[src/rtl/snake_motion_ctrl.sv]
// snake_motion_ctrl: game-logic front end for the green body display.
// Holds head position, heading and length, generates the periodic move
// strobe, and detects wall / self collisions and food consumption.
// Optional build macro: SNAKE_WRAP_EN (coordinates wrap mod 16, no walls).
module snake_motion_ctrl #(
  parameter int TICK_DIV = 12500000,
  parameter int INIT_X   = 8,
  parameter int INIT_Y   = 4,
  parameter int INIT_LEN = 3
) (
  input  logic              clk,
  input  logic              reset,
  input  logic              start,
  input  logic              btn_up,
  input  logic              btn_down,
  input  logic              btn_left,
  input  logic              btn_right,
  input  logic [3:0]        food_x,
  input  logic [3:0]        food_y,
  input  logic              food_valid,
  input  logic [15:0][15:0] body_pixels,
  output logic [3:0]        head_x,
  output logic [3:0]        head_y,
  output logic [4:0]        snake_length,
  output logic              step,
  output logic              ate,
  output logic              died,
  output logic              running
);

  localparam logic [1:0] S_IDLE = 2'd0;
  localparam logic [1:0] S_RUN  = 2'd1;
  localparam logic [1:0] S_DEAD = 2'd2;

  // Opposite directions differ only in bit 0.
  localparam logic [1:0] D_UP    = 2'd0;
  localparam logic [1:0] D_DOWN  = 2'd1;
  localparam logic [1:0] D_LEFT  = 2'd2;
  localparam logic [1:0] D_RIGHT = 2'd3;

  localparam int          CW      = $clog2(TICK_DIV);
  localparam logic [CW-1:0] CNT_MAX = CW'(TICK_DIV - 1);

  logic [1:0]    state;
  logic [CW-1:0] cnt;
  logic [1:0]    cdir, pdir;

  logic       req_vld, acc, move;
  logic [1:0] req_dir, eff_dir;
  logic [3:0] nx, ny;
  logic       wall, hit_self, collide, eat;

  // Button priority encode and reversal filter against the committed heading.
  always_comb begin
    req_vld = btn_up | btn_down | btn_left | btn_right;
    req_dir = D_RIGHT;
    if (btn_up)        req_dir = D_UP;
    else if (btn_down) req_dir = D_DOWN;
    else if (btn_left) req_dir = D_LEFT;
    acc     = req_vld && !((req_dir[1] == cdir[1]) && (req_dir[0] != cdir[0]));
    // A request landing in the move cycle itself is honoured by that move.
    eff_dir = acc ? req_dir : pdir;
    move    = (state == S_RUN) && (cnt == CNT_MAX);
  end

  // Candidate next head; 4-bit arithmetic wraps naturally, walls flag the edge.
  always_comb begin
    nx   = head_x;
    ny   = head_y;
    wall = 1'b0;
    case (eff_dir)
      D_UP:    begin nx = head_x - 4'd1; wall = (head_x == 4'd0);  end
      D_DOWN:  begin nx = head_x + 4'd1; wall = (head_x == 4'd15); end
      D_LEFT:  begin ny = head_y - 4'd1; wall = (head_y == 4'd0);  end
      default: begin ny = head_y + 4'd1; wall = (head_y == 4'd15); end
    endcase
`ifdef SNAKE_WRAP_EN
    wall = 1'b0;
`endif
    // The tail cell is still lit this cycle, so chasing the tail kills too.
    hit_self = body_pixels[nx][ny];
    collide  = wall | hit_self;
    eat      = food_valid && (nx == food_x) && (ny == food_y);
  end

  // Game FSM, tick counter and all registered outputs.
  always_ff @(posedge clk) begin
    if (reset) begin
      state        <= S_IDLE;
      cnt          <= '0;
      cdir         <= D_RIGHT;
      pdir         <= D_RIGHT;
      head_x       <= 4'(INIT_X);
      head_y       <= 4'(INIT_Y);
      snake_length <= 5'(INIT_LEN);
      step         <= 1'b0;
      ate          <= 1'b0;
      died         <= 1'b0;
      running      <= 1'b0;
    end else begin
      step <= 1'b0;
      ate  <= 1'b0;
      case (state)
        S_IDLE: begin
          cnt <= '0;
          if (start) begin
            state   <= S_RUN;
            running <= 1'b1;
          end
        end
        S_RUN: begin
          pdir <= eff_dir;
          cnt  <= move ? '0 : cnt + 1'b1;
          if (move) begin
            cdir <= eff_dir;
            if (collide) begin
              state   <= S_DEAD;
              running <= 1'b0;
              died    <= 1'b1;
            end else begin
              head_x <= nx;
              head_y <= ny;
              step   <= 1'b1;
              if (eat) begin
                ate <= 1'b1;
                if (snake_length != 5'd31) snake_length <= snake_length + 5'd1;
              end
            end
          end
        end
        S_DEAD: begin
          cnt <= '0;
          if (start) begin
            state        <= S_IDLE;
            died         <= 1'b0;
            cdir         <= D_RIGHT;
            pdir         <= D_RIGHT;
            head_x       <= 4'(INIT_X);
            head_y       <= 4'(INIT_Y);
            snake_length <= 5'(INIT_LEN);
          end
        end
        default: begin
          state   <= S_IDLE;
          cnt     <= '0;
          running <= 1'b0;
          died    <= 1'b0;
        end
      endcase
    end
  end

endmodule

[config.mk]
export PLATFORM = ihp-sg13g2
export DESIGN_NAME = snake_motion_ctrl
export DESIGN_NICKNAME = d
export VERILOG_FILES = /design/src/rtl/snake_motion_ctrl.sv
export SDC_FILE = /design/constraint.sdc
export NUM_CORES = 1
export LEC_CHECK = 0
export BUFFER_PORTS_ARGS = -buffer_cell sg13g2_buf_2
export CAP_MARGIN = 20
export CORE_MARGIN = 17
export CORE_UTILIZATION = 50
export CTS_CLUSTER_SIZE = 8
export DETAILED_ROUTE_END_ITERATION = 10
export PLACE_DENSITY = 0.89
export REMOVE_ABC_BUFFERS = 1
export SLEW_MARGIN = 20
export SYNTH_ARGS = -nofsm -noshare
export SYNTH_HDL_FRONTEND = slang
export SYNTH_SLANG_ARGS = --single-unit
[constraint.sdc]
create_clock -name clk -period 3.3 [get_ports clk]
set_input_delay 0.66 -clock clk [delete_from_list [all_inputs] [get_ports clk]]
set_output_delay 0.66 -clock clk [all_outputs]
set_load 0.03 [all_outputs]
==> run_results.csv, run 1 <==
group,metric,value,unit
place,portBuffers,288,
synthesis,synth_top_cell_by_area,"dfrbpq_1",
global_route,grt_antenna_before_repair,0,
global_route,grt_pass1_wl,77800,um
global_route,grt_pass1_vias,11100,
timing,drv_fanout,0,
power,vdd_drop_max,0.00502,V
die,start_util,0.508,
cells_and_area,final_common_cell,"buf_2",
timing,setup_tns,-22.5,ps
clocking,clock_sinks,47,
global_route,grt.total_usage,0.163,
synthesis,synth_area,14200,sq um
global_route,grt_max_degree,9,
cells_and_area,area_delta_synth_final,36.8,%
run,max_cap_viol_count,0,
timing,hold_viol,0,
critical_path,criticalPathCategory,"in2reg",
cells_and_area,diodes,0,
die,placementRows,44,
critical_path,path_max_fanout,8,
worst_hold_path,min_path_cells,2,
critical_path,reg2reg_from,"cdir[1]",
critical_path,crit-reg2reg-capture,"ate",
drt,vias,12000,
worst_hold_path,hold_path.startpoint,"died",
clocking,worstSkewPairLatency,170,ps
die,taps,0,
clocking,htree_levels,3,
synthesis,ys_seq_area_frac,0.163,
timing,max_freq,302,MHz
drt,dr.pass1.iters,5,
drt,metal3_length,22600,um
drt,ant_nets,0,
critical_path,worstPathArrival,3360,ps
worst_hold_path,worstHoldEndpoint,"died",
drt,vias_per_cell,6.88,
synthesis,netlist_instances,1218,
drt,drt-initial-drc-count,1510,
timing,finalWorstSetupSlack,-15.2,ps
clocking,clk_pin_slew,30,ps
critical_path,rrSetupSlack,250,ps
synthesis,synth_top_area_share,0.163,
clocking,cts_buffer_depth,2,
die,io_pins,289,
cells_and_area,final_cells,1748,
power,p_leak,648,nW
place,gp_congestion,0.667,
timing,rsz0062_at_grt,"yes",
timing,min_period,3320,ps
die,core,27900,sq um
drt,metal2_length,22500,um
timing,relSlewSlack,0.819,
synthesis,ys.warnings.count,1,
critical_path,cp-end-kind,"flop",
timing,worstMarginPinSlew,455,ps
critical_path,critPathLaunchType,"input port",
power,powerDensity,108,nW/um^2
timing,min_period_over_period,1.00,
synthesis,ys.flop_type,"dfrbpq_1",
critical_path,reg2regPathDepth,22,
drt,wirelength,53100,um
drt,wl_metal4,7740,um
global_route,grt-ovfl-total,0,
die,die_w,202,um
timing,fin_skew,2.84,ps
timing,maxSlewViolCount,0,
synthesis,synth_area_leaders,"dfrbpq_1 16%, o21ai_1 8.3%, a21oi_1 6.7%",
cells_and_area,mostFrequentLayoutCells,"360 x buf_2, 214 x buf_1, 129 x o21ai_1",
place,dp_cells,1723,
synthesis,yosysUniqueCellTypes,35,
run_status,violations,"setup timing",
run_status,status,"finished with violations",
synthesis,avgSynthCellArea,11.6,sq um
clocking,cts_tree,"built",
place,hpwl,45400,um
clocking,cts_made_buffers,9,
synthesis,synth_seq_cells,47,
drt,wl_per_cell,30.4,um
drt,post-route-drc-count,0,
die,die_h,202,um
clocking,cts-root-buf,"buf_8",
cells_and_area,drive_gt1_frac,0.248,
die,dieArea,40900,sq um
worst_hold_path,hold_class,"reg2reg",
cells_and_area,finalNetCount,2021,
timing,setup_viol,3,
critical_path,required,3350,ps
## kinds of logic (layout without fill, tap and decap cells)
| group | after synthesis | count (layout) | share of synthesized area |
|---|---|---|---|
| AOI/OAI and AO/OA | 381 | 381 | 0.282 |
| xor gates and xnor gates | 43 | 43 | 0.0441 |
| buffers and inverters | 177 | 661 | 0.0915 |
| DFF | 47 | 47 | 0.163 |
| muxes | 57 | 57 | 0.0942 |
| other | 1 | 47 | 0.000513 |
| and+or+nand+nor | 512 | 512 | 0.325 |
## metrics by stage
step / power, mW / hold slack (ps) / util / setup WS [ps] / cell area [sq um]
floorplan: 1.21 / 270 / - / -1070 / 13500
global placement: 1.64 / 284 / 0.670 / -80.4 / 18700
detailed placement: 1.66 / 294 / 0.670 / -128 / 18700
CTS: 2.00 / 303 / 0.677 / 53.3 / 18900
global route: 2.17 / 315 / 0.695 / -96.0 / 19400
finish: 2.10 / 299 / 0.695 / -15.2 / 19400
## routing by layer
layer | up-vias | global-route usage | part of all wire
Metal5 | - | 0.00101 | 0.0065
Metal3 | 1115 | 0.247 | 0.42
Metal2 | 5338 | 0.398 | 0.42
Metal4 | 50 | 0.0271 | 0.15
Metal1 | 5516 | - | -
## worst max-delay path, cell delays in order
cell,delay [ps]
buf_16,50
xor2_1,110
a221oi_1,110
buf_1,90
a21o_1,120
buf_1,90
o21ai_1,170
buf_2,160
a21oi_1,130
buf_8,120
buf_2,100
a221oi_1,170
o21ai_1,100
nand3_1,80
nand4_1,140
a221oi_1,230
nor4_1,100
buf_2,100
nand2b_2,120
buf_8,100
buf_16,80
or3_1,140
nor3_2,90
## cell type report
cell class / instances / area, sq um
multi-input cells: 993 / 10700
inverters: 48 / 274
clock buffers: 9 / 212
repair buffers: 603 / 5500
fillers: 1459 / 8500
tie cells: 47 / 341
clock inverters: 1 / 5.44
flip-flops and latches: 47 / 2300
## worst max-delay path by stage
stage               from         endpoint  slack, ps
2_1_floorplan  head_x[2]        head_y[0]      -1070
3_3_place_gp    btn_left        head_x[1]        -80
3_5_place_dp    btn_left  snake_length[4]       -130
4_1_cts         btn_left  snake_length[4]         50
5_1_grt         btn_down  snake_length[0]       -100
6_report        btn_down              ate        -20
## report_power, final
part | internal [mW] | switching, mW
clock | 0.201 | 0.141
sequential | 0.767 | 0.00544
combinational | 0.475 | 0.506
total | 1.44 | 0.653
## Yosys cell counts (21+ instances only)
| cell | instances |
|---|---|
| o21ai_1 | 129 |
| nor2_1 | 118 |
| a21oi_1 | 104 |
| buf_1 | 101 |
| nand2_1 | 93 |
| a22oi_1 | 59 |
| a221oi_1 | 56 |
| nand3_1 | 56 |
| inv_1 | 48 |
| nor3_1 | 48 |
| dfrbpq_1 | 47 |
| mux2_1 | 42 |
| nor4_1 | 39 |
| nand2b_1 | 34 |
| and2_1 | 30 |
| a21o_1 | 29 |
| xnor2_1 | 28 |
| buf_2 | 21 |
| nand4_1 | 21 |
## repair_timing
action                                  4_1_cts  5_1_grt
hold buffers                                  0        0
setup buffers                                 0       16
endpoints found under the setup margin        0       19
resized for setup                             0       55
endpoints found under the hold margin         0        0
## registers in the layout, indices dropped and copies added, names as in the netlist
| name | flops |
|---|---|
| ate | 1 |
| cdir | 2 |
| cnt | 24 |
| died | 1 |
| head_x | 4 |
| head_y | 4 |
| pdir | 2 |
| running | 1 |
| snake_length | 5 |
| state | 2 |
| step | 1 |
Note: power is estimated with default switching activity, not from simulation.
==> run 2: changes to the inputs <==
Settings changed: BUFFER_PORTS_ARGS -buffer_cell sg13g2_buf_2 to default, CORE_UTILIZATION 50 to 55, DONT_BUFFER_PORTS from default to 1, PLACE_DENSITY 0.89 to 0.82, REMOVE_ABC_BUFFERS 1 to default.
==> run 2 against run 1 <==
  * The flow now finishes without violations
  * Sequential share of layout area is 2.2 points higher
  * Sequential power hardly changed
  * Die area shrank 7.6%
  * Clock power shrank 1%
  * Cell count fell by 19%
  * Clock-buffer cell count did not move
  * Combinational power shrank 18%
  * Maximum frequency rose by 4.1%
  * Largest cell class unchanged
  * Largest power group unchanged
  * Highest routed layer unchanged
==> run_results.csv, run 2 (synthesized netlist as in run 1, its figures left out) <==
group,metric,value,unit
run_status,status,"finished clean",
critical_path,path_max_fanout,8,
power,comb_power_share,0.420,
place,portBuffers,0,
timing,min_period_over_period,0.965,
critical_path,crit_path_frequent_cell,"a221oi_1",
power,clkPwrFrac,0.177,
critical_path,criticalPathCategory,"in2reg",
drt,ant_nets,0,
global_route,grt-ovfl-total,0,
timing,max_freq,314,MHz
clocking,worstSkewPairLatency,170,ps
die,core,24800,sq um
global_route,grt_antenna_before_repair,0,
clocking,clk_pin_slew,30,ps
cells_and_area,top_regs,"cnt (24), snake_length (5)",
global_route,grt_max_degree,24,
run,max_cap_viol_count,0,
global_route,grt_pass1_vias,9801,
timing,drv_fanout,0,
critical_path,critPathLaunchType,"input port",
power,p_int,1.33,mW
drt,vias_per_cell,7.62,
clocking,cts_buffer_depth,2,
timing,min_period,3180,ps
cells_and_area,final_common_cell,"buf_1",
cells_and_area,drive_gt1_frac,0.0682,
clocking,cts_hold_buf,0,
timing,setup_viol,0,
timing,relSlewSlack,0.809,
power,switching_power,0.584,mW
clocking,clock_sinks,47,
drt,wl_metal4,7400,um
clocking,cts_tree,"built",
critical_path,worstPathCellList,"inv_1 > buf_1 > a221oi_1 > buf_1 > a21oi_2 > a22oi_1 > a221oi_1 > nand2b_2 > buf_8 > buf_1 > mux2_1 > a221oi_1 > a221oi_1 > or2_1 > a221oi_1 > buf_2 > nand2b_2 > buf_8 > buf_1 > o21ai_1 > nand2b_1",
place,dp_cells,1409,
worst_hold_path,hold_class,"reg2reg",
clocking,cts-root-buf,"buf_8",
critical_path,cp.buffers_inverters,8,
critical_path,required,3350,ps
critical_path,cp_slowest_stage_delay,330,ps
place,hpwl,44400,um
critical_path,cp-end-kind,"flop",
cells_and_area,final_cells,1423,
timing,maxSlewViolCount,0,
timing,worstMarginPinSlew,478,ps
timing,setup_tns,0,ps
drt,metal3_length,22000,um
power,powerDensity,118,nW/um^2
place,gp_congestion,0.646,
drt,wirelength,52000,um
die,die_h,194,um
die,io_pins,289,
drt,drt-initial-drc-count,1222,
timing,fin_skew,2.18,ps
cells_and_area,largest-register,"cnt",
critical_path,crit_family,"compound AO/OA/AOI/OAI gates",
power,p_seq_frac,0.403,
critical_path,slowest_stage,"a221oi_1",
drt,metal2_length,21800,um
die,die_w,194,um
die,placementRows,41,
drt,dr.pass1.iters,5,
die,taps,0,
cells_and_area,nFillCells,1371,
clocking,cts_made_buffers,9,
place,placed_area,15900,sq um
global_route,grt.total_usage,0.176,
global_route,grt_pass1_wl,75700,um
cells_and_area,mostFrequentLayoutCells,"210 x buf_1, 129 x o21ai_1, 117 x nor2_1",
drt,wl_per_cell,36.5,um
drt,post-route-drc-count,0,
die,start_util,0.571,
clocking,htree_levels,3,
power,p_leak,602,nW
cells_and_area,finalNetCount,1696,
critical_path,worstPathArrival,3240,ps
power,power,1.92,mW
drt,vias,10800,
cells_and_area,final_cell_area,16300,sq um
power,vdd_drop_max,0.00556,V
cells_and_area,area_delta_synth_final,15.1,%
cells_and_area,diodes,0,
die,dieArea,37800,sq um
power,switching_share,0.304,
cells_and_area,largest_reg_flops,24,
timing,hold_viol,0,
## run 2: changes by cell type in the layout (fill, tap and decap cells not counted), sizes merged
cell and change:
buf -325
## run 2: worst reg2reg max path: cells and delay by family, from the launching register on
family          cells  stage delay [ps]
compound gates      7             1140
flops               1              240
simple gates        7              890
buf+inv             5              600
## run 2: layout make-up
cell class | instances | area [sq um] | share of cell area
flip-flops and latches | 47 | 2300 | 0.141
repair buffers | 278 | 2540 | 0.156
tie cells | 47 | 341 | 0.0209
clock buffers | 9 | 212 | 0.0130
inverters | 48 | 261 | 0.0160
clock inverters | 1 | 5.44 | 0.000334
multi-input cells | 993 | 10600 | 0.653
## run 2: stage by stage
stage,utilization,worst slack (ps),hold WS [ps]
final,0.658,115,298
after global routing,0.658,-9.06,321
after CTS,0.651,112,301
after detailed placement,0.642,-67.5,292
after global placement,0.642,-12.5,297
after floorplan,-,183,270
## run 2: worst paths after layout
path / slack, ps / cells past startpoint / endpoint / startpoint
worst min-delay path: 300 / 1 / cnt[0] / cnt[0]
worst min register to register: 300 / 1 / cnt[0] / cnt[0]
worst max register to register: 320 / 19 / snake_length[2] / cdir[0]
worst max-delay path: 120 / 21 / snake_length[2] / btn_down
## run 2: power groups by stage
stage | registers (mW) | logic, mW | clock network (mW)
final | 0.774 | 0.806 | 0.339
after global routing | 0.775 | 0.852 | 0.361
after CTS | 0.774 | 0.760 | 0.343
after detailed placement | 0.781 | 0.756 | 0
after global placement | 0.781 | 0.748 | 0
after floorplan | 0.778 | 0.475 | 0
## run 2: repair_timing
action / CTS / global route
endpoints found under the hold margin: 0 / 0
setup buffers: 0 / 5
gates resized for setup: 0 / 20
setup endpoints to repair: 0 / 19
## run 2: routing by layer
metal / global-route usage / vias to the layer above / part of all wire
Metal3: 0.264 / 997 / 0.42
Metal4: 0.0311 / 78 / 0.14
Metal2: 0.428 / 4907 / 0.42
Metal5: 0.00300 / - / 0.015
Metal1: - / 4857 / -
==> run 3: changes to the inputs <==
Settings changed: CTS_CLUSTER_SIZE 8 to default, PLACE_DENSITY 0.82 to 0.79.
Clock period 3.3 ns to 3.5 ns, I/O delays scaled along.
==> run 3 against run 2 <==
  * Sequential power decreased by 5.7%
  * Total power decreased by 8.2%
  * Critical path depth increased by 1
  * Critical endpoint is now snake_length[3]
==> run_results.csv, run 3 (synthesized netlist as in run 1, its figures left out) <==
group,metric,value,unit
place,portBuffers,0,
timing,min_period,3350,ps
critical_path,slowest_stage,"buf_1",
drt,vias_per_cell,7.69,
critical_path,crit-reg2reg-capture,"snake_length[3]",
critical_path,reg2reg_from,"cdir[0]",
cells_and_area,drive_gt1_frac,0.0574,
critical_path,cp_slowest_stage_delay,260,ps
worst_hold_path,hold_class,"reg2reg",
die,core,24800,sq um
critical_path,worstPathCellList,"nand3b_1 > nand4_1 > buf_1 > buf_1 > a21oi_2 > buf_8 > nor3_2 > buf_1 > o21ai_1 > buf_8 > buf_1 > o21ai_1 > a22oi_1 > nand2b_1 > nand3_1 > a21oi_1 > a221oi_1 > buf_2 > nor2b_2 > buf_1 > nand4_1 > a22oi_1",
cells_and_area,top_regs,"cnt (24), snake_length (5)",
critical_path,crit_path_frequent_cell,"buf_1",
die,die_h,194,um
critical_path,criticalPathCategory,"in2reg",
cells_and_area,multi_input_area,10600,sq um
global_route,grt.total_usage,0.174,
power,power,1.76,mW
drt,vias,10600,
worst_hold_path,hold_path.startpoint,"cnt[0]",
die,io_pins,289,
cells_and_area,diodes,0,
worst_hold_path,min_path_cells,1,
critical_path,required,3530,ps
drt,metal2_length,21900,um
timing,hold_viol,0,
cells_and_area,area_delta_synth_final,11.0,%
global_route,grt_pass1_wl,74600,um
drt,wl_per_cell,37.5,um
die,die_w,194,um
run_status,status,"finished clean",
timing,setup_viol,0,
die,placementRows,41,
timing,maxSlewViolCount,0,
drt,dr.pass1.iters,5,
timing,finalWorstSetupSlack,152,ps
cells_and_area,mostFrequentLayoutCells,"175 x buf_1, 129 x o21ai_1, 118 x nor2_1",
place,hpwl,44000,um
power,vdd_drop_max,0.00220,V
drt,drt-initial-drc-count,1275,
global_route,grt-ovfl-total,0,
global_route,grt_antenna_before_repair,0,
critical_path,rrSetupSlack,420,ps
clocking,cts_buffer_depth,2,
critical_path,cp-end-kind,"flop",
place,dp_cells,1357,
cells_and_area,finalCoreUtilization,0.634,
cells_and_area,final_cell_area,15700,sq um
cells_and_area,largest-register,"cnt",
power,powerDensity,112,nW/um^2
clocking,worstSkewPairLatency,170,ps
drt,wirelength,51700,um
timing,worstMarginPinSlew,422,ps
timing,drv_fanout,0,
global_route,grt_pass1_vias,9657,
clocking,cts_tree,"built",
global_route,grt_max_degree,24,
run,max_cap_viol_count,0,
power,p_leak,633,nW
die,start_util,0.571,
die,taps,0,
drt,ant_nets,0,
timing,min_period_over_period,0.957,
cells_and_area,seqCellArea,2300,sq um
critical_path,path_max_fanout,8,
die,dieArea,37800,sq um
cells_and_area,final_common_cell,"buf_1",
place,placed_area,15400,sq um
worst_hold_path,worstHoldEndpoint,"cnt[0]",
clocking,clock_sinks,47,
timing,relSlewSlack,0.832,
place,gp_congestion,0.647,
place,dpl_worst_slack,-95.9,ps
timing,max_freq,299,MHz
clocking,cts-root-buf,"buf_8",
drt,post-route-drc-count,0,
clocking,cts_made_buffers,9,
cells_and_area,largest_reg_flops,24,
critical_path,reg2regPathDepth,22,
clocking,cts_hold_buf,0,
drt,metal3_length,22200,um
drt,wl_metal4,7070,um
timing,fin_skew,3.46,ps
cells_and_area,nFillCells,1379,
clocking,htree_levels,3,
cells_and_area,final_cells,1377,
clocking,clk_pin_slew,30,ps
critical_path,critPathLaunchType,"input port",
critical_path,worstPathArrival,3380,ps
cells_and_area,finalNetCount,1650,
## run 3: power by group
part / internal [mW] / switching, mW
logic: 0.305 / 0.409
registers: 0.723 / 0.00606
clock network: 0.190 / 0.128
total: 1.22 / 0.543
## run 3: what timing repair did
item | 4_1_cts | 5_1_grt
resized for setup | 0 | 8
endpoints found under the setup margin | 0 | 19
setup buffers | 0 | 10
hold endpoints to repair | 0 | 0
## run 3: critical path: cells and delay by family
| kind | cells | cell delay (ps) |
|---|---|---|
| AND/OR/NAND/NOR | 7 | 700 |
| buffers and inverters | 8 | 1060 |
| AO/OA/AOI/OAI | 7 | 920 |
## run 3: worst max path at each step
stage                         from               to  slack, ps
final                     btn_left  snake_length[3]        150
after global routing      btn_down          running        -30
after detailed placement  btn_left          running       -100
after global placement    btn_left          running        -20
after CTS                 btn_left          running         80
after floorplan           btn_left  snake_length[4]        340
## run 3: per-layer routing
metal / part of all wire / GRT usage
Metal2: 0.42 / 0.416
Metal3: 0.43 / 0.265
Metal4: 0.14 / 0.0330
Metal5: 0.0094 / 0.00136
## run 3: through the flow
step / setup TNS (ps) / hold WS (ps)
after global placement: -21.5 / 294
after CTS: 0 / 306
after floorplan: 0 / 270
after global routing: -108 / 318
after detailed placement: -252 / 298
final: 0 / 300
## run 3: final cells by class
type                    instances  share of cell area
multi-input cells             993               0.673
flip-flops and latches         47               0.147
repair buffers                232               0.128
tie cells                      47              0.0217
inverters                      48              0.0166
clock buffers                   9              0.0135
clock inverters                 1            0.000346
